File: src/rtl/rf_wb_arbiter_if.sv
// Writeback arbiter bus: ALU/LSU request channels, issue tap,
// and the register-file write port plus pending scoreboard.
interface rf_wb_arbiter_if;
    logic        alu_valid;
    logic [4:0]  alu_rd;
    logic [31:0] alu_data;
    logic        alu_ready;
    logic        lsu_valid;
    logic [4:0]  lsu_rd;
    logic [31:0] lsu_data;
    logic        lsu_ready;
    logic        issue_valid;
    logic [4:0]  issue_rd;
    logic        rf_we;
    logic [4:0]  rf_a3;
    logic [31:0] rf_wd3;
    logic [31:0] pending;

    modport master (
        output alu_valid, alu_rd, alu_data,
        output lsu_valid, lsu_rd, lsu_data,
        output issue_valid, issue_rd,
        input  alu_ready, lsu_ready,
        input  rf_we, rf_a3, rf_wd3, pending
    );

    modport slave (
        input  alu_valid, alu_rd, alu_data,
        input  lsu_valid, lsu_rd, lsu_data,
        input  issue_valid, issue_rd,
        output alu_ready, lsu_ready,
        output rf_we, rf_a3, rf_wd3, pending
    );
endinterface

File: src/rtl/rf_wb_arbiter.sv
// Register-file write-port arbiter: LSU over ALU with a starvation
// override, one-cycle registered write, and pending-write scoreboard.
module rf_wb_arbiter #(
    parameter int unsigned MAX_WAIT = 3,
    parameter int unsigned CNT_W    = 4
) (
    input logic               clk,
    input logic               reset,
    rf_wb_arbiter_if.slave    bus
);

    localparam logic [CNT_W-1:0] CNT_MAX = CNT_W'(MAX_WAIT);

    logic [CNT_W-1:0] cnt_q, cnt_d;
    logic             we_q, we_d;
    logic [4:0]       a3_q, a3_d;
    logic [31:0]      wd3_q, wd3_d;
    logic [31:0]      pend_q, pend_d;

    logic             alu_gnt;
    logic             lsu_gnt;
    logic             starved;
    logic [4:0]       gnt_rd;
    logic [31:0]      gnt_data;

    assign starved = (cnt_q == CNT_MAX);

    // ALU only beats a valid LSU once it has lost MAX_WAIT times in a row
    assign alu_gnt = !reset && bus.alu_valid &&
                     (!bus.lsu_valid || starved);
    assign lsu_gnt = !reset && bus.lsu_valid &&
                     !(bus.alu_valid && starved);

    assign bus.alu_ready = alu_gnt;
    assign bus.lsu_ready = lsu_gnt;

    assign gnt_rd   = alu_gnt ? bus.alu_rd   : bus.lsu_rd;
    assign gnt_data = alu_gnt ? bus.alu_data : bus.lsu_data;

    always_comb begin
        cnt_d = cnt_q;
        if (!bus.alu_valid || alu_gnt) begin
            cnt_d = '0;
        end else if (cnt_q < CNT_MAX) begin
            cnt_d = cnt_q + 1'b1;
        end
    end

    always_comb begin
        we_d  = 1'b0;
        a3_d  = a3_q;
        wd3_d = wd3_q;
        if (alu_gnt || lsu_gnt) begin
            we_d  = (gnt_rd != 5'd0);
            a3_d  = gnt_rd;
            wd3_d = gnt_data;
        end
    end

    // Clear first so an issue to the same register on this edge wins
    always_comb begin
        pend_d = pend_q;
        if (we_d) begin
            pend_d[gnt_rd] = 1'b0;
        end
        if (bus.issue_valid && bus.issue_rd != 5'd0) begin
            pend_d[bus.issue_rd] = 1'b1;
        end
        pend_d[0] = 1'b0;
    end

    always_ff @(posedge clk or posedge reset) begin
        if (reset) begin
            cnt_q  <= '0;
            we_q   <= 1'b0;
            a3_q   <= 5'd0;
            wd3_q  <= 32'd0;
            pend_q <= 32'd0;
        end else begin
            cnt_q  <= cnt_d;
            we_q   <= we_d;
            a3_q   <= a3_d;
            wd3_q  <= wd3_d;
            pend_q <= pend_d;
        end
    end

    assign bus.rf_we   = we_q;
    assign bus.rf_a3   = a3_q;
    assign bus.rf_wd3  = wd3_q;
    assign bus.pending = pend_q;

endmodule

File: src/flat_wrapper.sv
// flat-port wrapper written by rule: the top's interface ports become plain ports
module rf_wb_arbiter_flat 
#(
    parameter int unsigned MAX_WAIT = 3,
    parameter int unsigned CNT_W    = 4
)
  (clk, reset, bus_alu_valid, bus_alu_rd, bus_alu_data, bus_lsu_valid, bus_lsu_rd, bus_lsu_data, bus_issue_valid, bus_issue_rd, bus_alu_ready, bus_lsu_ready, bus_rf_we, bus_rf_a3, bus_rf_wd3, bus_pending);
  rf_wb_arbiter_if bus_i ();
  input logic clk;
  input logic reset;
  input wire logic [$bits(bus_i.alu_valid)-1:0] bus_alu_valid;
  input wire logic [$bits(bus_i.alu_rd)-1:0] bus_alu_rd;
  input wire logic [$bits(bus_i.alu_data)-1:0] bus_alu_data;
  input wire logic [$bits(bus_i.lsu_valid)-1:0] bus_lsu_valid;
  input wire logic [$bits(bus_i.lsu_rd)-1:0] bus_lsu_rd;
  input wire logic [$bits(bus_i.lsu_data)-1:0] bus_lsu_data;
  input wire logic [$bits(bus_i.issue_valid)-1:0] bus_issue_valid;
  input wire logic [$bits(bus_i.issue_rd)-1:0] bus_issue_rd;
  output wire logic [$bits(bus_i.alu_ready)-1:0] bus_alu_ready;
  output wire logic [$bits(bus_i.lsu_ready)-1:0] bus_lsu_ready;
  output wire logic [$bits(bus_i.rf_we)-1:0] bus_rf_we;
  output wire logic [$bits(bus_i.rf_a3)-1:0] bus_rf_a3;
  output wire logic [$bits(bus_i.rf_wd3)-1:0] bus_rf_wd3;
  output wire logic [$bits(bus_i.pending)-1:0] bus_pending;
  assign bus_i.alu_valid = bus_alu_valid;
  assign bus_i.alu_rd = bus_alu_rd;
  assign bus_i.alu_data = bus_alu_data;
  assign bus_i.lsu_valid = bus_lsu_valid;
  assign bus_i.lsu_rd = bus_lsu_rd;
  assign bus_i.lsu_data = bus_lsu_data;
  assign bus_i.issue_valid = bus_issue_valid;
  assign bus_i.issue_rd = bus_issue_rd;
  assign bus_alu_ready = bus_i.alu_ready;
  assign bus_lsu_ready = bus_i.lsu_ready;
  assign bus_rf_we = bus_i.rf_we;
  assign bus_rf_a3 = bus_i.rf_a3;
  assign bus_rf_wd3 = bus_i.rf_wd3;
  assign bus_pending = bus_i.pending;
  rf_wb_arbiter #(.MAX_WAIT(MAX_WAIT), .CNT_W(CNT_W)) u_core (.clk(clk), .reset(reset), .bus(bus_i));
endmodule
File: config.mk
export PLATFORM = ihp-sg13g2
export DESIGN_NAME = rf_wb_arbiter_flat
export DESIGN_NICKNAME = d
export VERILOG_FILES = /design/src/rtl/rf_wb_arbiter_if.sv /design/src/rtl/rf_wb_arbiter.sv /design/src/flat_wrapper.sv
export SDC_FILE = /design/constraint.sdc
export NUM_CORES = 1
export LEC_CHECK = 0
export BUFFER_PORTS_ARGS = -buffer_cell sg13g2_buf_2
export CAP_MARGIN = 20
export CORE_ASPECT_RATIO = 1.2
export CORE_MARGIN = 25
export CORE_UTILIZATION = 54
export CTS_CLUSTER_SIZE = 7
export DETAILED_ROUTE_END_ITERATION = 12
export HOLD_SLACK_MARGIN = 0.15
export MAX_ROUTING_LAYER = Metal4
export PLACE_DENSITY = 0.9
export SETUP_SLACK_MARGIN = 0.05
export SYNTH_ARGS = -nofsm -noshare
export SYNTH_HDL_FRONTEND = slang
export SYNTH_SLANG_ARGS = --single-unit
File: constraint.sdc
create_clock -name clk -period 9.8 [get_ports clk]
set_clock_uncertainty 0.1 [all_clocks]
set_input_delay 2.94 -clock clk [delete_from_list [all_inputs] [get_ports clk]]
set_output_delay 2.94 -clock clk [all_outputs]
set_load 0.005 [all_outputs]
==> results.sh <==
export IMPL_dpl_ws_ns=3.13
export IMPL_num_antenna_cells=0
export IMPL_cp_start_kind="input port"
export IMPL_final_hold_viol_count=0
export IMPL_cts_post_setup_buffers_inserted=0
export IMPL_via_count_of_the_first_global_routing_pass=3618
export IMPL_clock_sinks=73
export IMPL_floorplan_die_width_um=150
export IMPL_critPathLaunch="bus_lsu_valid"
export IMPL_port_buffers=154
export IMPL_number_of_max_fanout_violations_in_the_final_report=1
export IMPL_synth_lib_cells_used_distinct=32
export IMPL_cts_repair_resized=0
export IMPL_dr_first_iter_drc_count=265
export IMPL_layoutNonFillerInstCount=581
export IMPL_route_detailed_vias_per_inst=6.29
export IMPL_critical_path_endpoint_type="output port"
export IMPL_crit_fanout=8
export IMPL_grt_start_max_net_pins=17
export IMPL_ctsHtreeMaxLevel=4
export IMPL_place_detailed_instances=557
export IMPL_well_tap_count=0
export IMPL_detail_route_wl_per_cell_um=30.4
export IMPL_hp_class="flop to flop"
export IMPL_max_cap_violations=0
export IMPL_fraction_of_final_layout_cells_with_drive_strength_greater_than_1=0.303
export IMPL_timing_max_slew_rel_slack=0.783
export IMPL_critPathArrivalTime_ns=3.64
export IMPL_detail_route_antenna_nets=0
export IMPL_power_density_nw_per_um2=93.2
export IMPL_fmaxAchievable_mhz=150
export IMPL_sequential_share_of_the_synthesized_area=0.547
export IMPL_core_rows=31
export IMPL_worst_r2r_setup_slack_ns=7.62
export IMPL_crit_reg2reg_launch="u_core.cnt_q[0]"
export IMPL_timing_final_crit_share=0.681
export IMPL_number_of_hold_buffers_added_after_cts=0
export IMPL_final_seq_area_um2=3580
export IMPL_ys_warnings_count=1
export IMPL_final_nets=660
export IMPL_r2r_cells=11
export IMPL_syn_cell_area_um2=6540
export IMPL_drtPass1Iterations=4
export IMPL_sum_of_negative_setup_slack_ns=0
export IMPL_setup_viol_count_final=0
export IMPL_max_slew_worst_pin_slew_ns=0.545
export IMPL_synth_net_count=481
export IMPL_drv_slew=0
export IMPL_cellLeakagePower_uw=0.267
export IMPL_dr_total_vias=3656
export IMPL_run_status="finished with violations"
export IMPL_placed_area_um2=7920
export IMPL_gr_overflow_total=0
export IMPL_critPathCapture="bus_alu_ready"
export IMPL_stdcell_area_um2=8350
export IMPL_setup_repair_after_global_routing_missed_its_margin="false"
export IMPL_route_final_wire_length_um=17700
export IMPL_vdd_ir_drop_max_uv=1400
export IMPL_global_route_usage_total=0.130
export IMPL_fillCellCount=540
export IMPL_tritoncts="built"
export IMPL_min_period_ns=6.68
export IMPL_cts_buffers_inserted=17
export IMPL_clk_root_buffer_cell="buf_4"
export IMPL_die_h_um=171
export IMPL_total_power_uw=778
export IMPL_ys_dominant_reg_cell="dfrbpq_1"
export IMPL_floorplan_die_area_um2=25600
export IMPL_post_route_worst_setup_slack_ns=3.12
export IMPL_multiInputGateArea_um2=2470
export IMPL_syn_instance_count=397
export IMPL_post_route_drc_count=0
export IMPL_violations="max-fanout violations"
export IMPL_grt_pass1_wl_um=26200
export IMPL_synth_ff_latch_count=73
export IMPL_io_pins=156
export IMPL_clk_insertion_delay_late_ns=0.33
export IMPL_core_area_um2=11700
export IMPL_synthToLayoutAreaGrowth_pct=27.8
export IMPL_cp_data_required_time_ns=6.76
export IMPL_cts_buffer_depth=2
export IMPL_antenna_found_initial=0
export IMPL_worstReg2RegEnd="u_core.bus.rf_wd3[26]"
export IMPL_dp_final_hpwl_um=14800
export IMPL_avgSynthCellArea_um2=16.5
export IMPL_path_clk_slew_ns=0.03
export IMPL_routability_congestion_estimate_from_global_placement=0.758
export IMPL_setup_worst_path_class="input port to output port"
export IMPL_floorplan_initialDensity=0.559
[metal layers]
layer | up-vias | GRT usage | wire length [um]
Metal1 | 1795 | - | -
Metal2 | 1691 | 0.242 | 8720
Metal3 | 170 | 0.143 | 8030
Metal4 | 0 | 0.00197 | 928
Metal5 | - | - | 0
[Yosys cell counts, drive strengths merged (7+ instances only)]
| master | number | share of area |
|---|---|---|
| o21ai | 67 | 0.093 |
| nand2 | 26 | 0.029 |
| buf | 20 | 0.030 |
| and2 | 14 | 0.019 |
| nand3 | 8 | 0.011 |
| inv | 52 | 0.044 |
| a22oi | 49 | 0.081 |
| a21oi | 8 | 0.011 |
| a21o | 9 | 0.018 |
| mux2 | 7 | 0.019 |
| nor2 | 19 | 0.022 |
| dfrbpq | 73 | 0.55 |
| nand2b | 10 | 0.014 |
[stage by stage]
step	util	hold slack [ns]
after CTS	0.714	0.186
after global placement	0.677	0.174
final	0.714	0.186
after global routing	0.714	0.201
after detailed placement	0.677	0.175
after floorplan	-	0.164
[placed cells by master (no fill, tap or decap), types with 5 or more instances in the layout]
| master | count |
|---|---|
| nand2_1 | 25 |
| nor2_1 | 18 |
| a21o_1 | 8 |
| nand2b_1 | 10 |
| buf_8 | 16 |
| and2_1 | 14 |
| nor2b_1 | 5 |
| dfrbpq_1 | 73 |
| o21ai_1 | 67 |
| nand3_1 | 8 |
| buf_1 | 26 |
| a22oi_1 | 49 |
| mux2_1 | 7 |
| nor3_1 | 6 |
| inv_1 | 58 |
| a21oi_1 | 8 |
| buf_2 | 154 |
[worst min-delay path by stage]
stage | from | end | slack [ns] | depth (start not counted)
2_1_floorplan | u_core.cnt_q[3] | u_core.cnt_q[3] | 0.16 | 1
3_3_place_gp | u_core.cnt_q[2] | u_core.cnt_q[2] | 0.17 | 1
3_5_place_dp | u_core.cnt_q[3] | u_core.cnt_q[3] | 0.17 | 1
4_1_cts | u_core.cnt_q[3] | u_core.cnt_q[3] | 0.19 | 1
5_1_grt | u_core.cnt_q[3] | u_core.cnt_q[3] | 0.20 | 1
6_report | u_core.cnt_q[3] | u_core.cnt_q[3] | 0.19 | 1
[flip-flops by register name, indices dropped and copies added (netlist names)]
name / flops
u_core.bus.pending: 31
u_core.bus.rf_a3: 5
u_core.bus.rf_wd3: 32
u_core.bus.rf_we: 1
u_core.cnt_q: 4
[layout make-up]
class                           count  area share
Sequential cell                    73       0.428
Multi-Input combinational cell    251       0.295
Timing Repair Buffer              180       0.190
Clock buffer                       17      0.0469
Inverter                           52      0.0345
Clock inverter                      7     0.00456
Tie cell                            1    0.000869
[worst max-delay path, stage by stage]
cell	delay, ns
buf_2	0.08
inv_1	0.10
a21o_1	0.19
nand2_2	0.17
inv_4	0.06
buf_2	0.09
[kinds of logic (layout without fill, tap and decap cells)]
logic type,after synthesis,in the layout,synth area share
AOI/OAI and AO/OA,135,135,0.208
and+or+nand+nor,109,109,0.150
DFF,73,73,0.547
buffers and inverters,72,256,0.0744
muxes,7,7,0.0194
other,1,1,0.00111
[power by group]
part | internal (uW) | total [uW] | switching, uW
Sequential | 450 | 465 | 15.0
Combinational | 52.2 | 109 | 56.5
Clock | 125 | 204 | 79.4
Note: power is estimated with default switching activity, not from simulation.
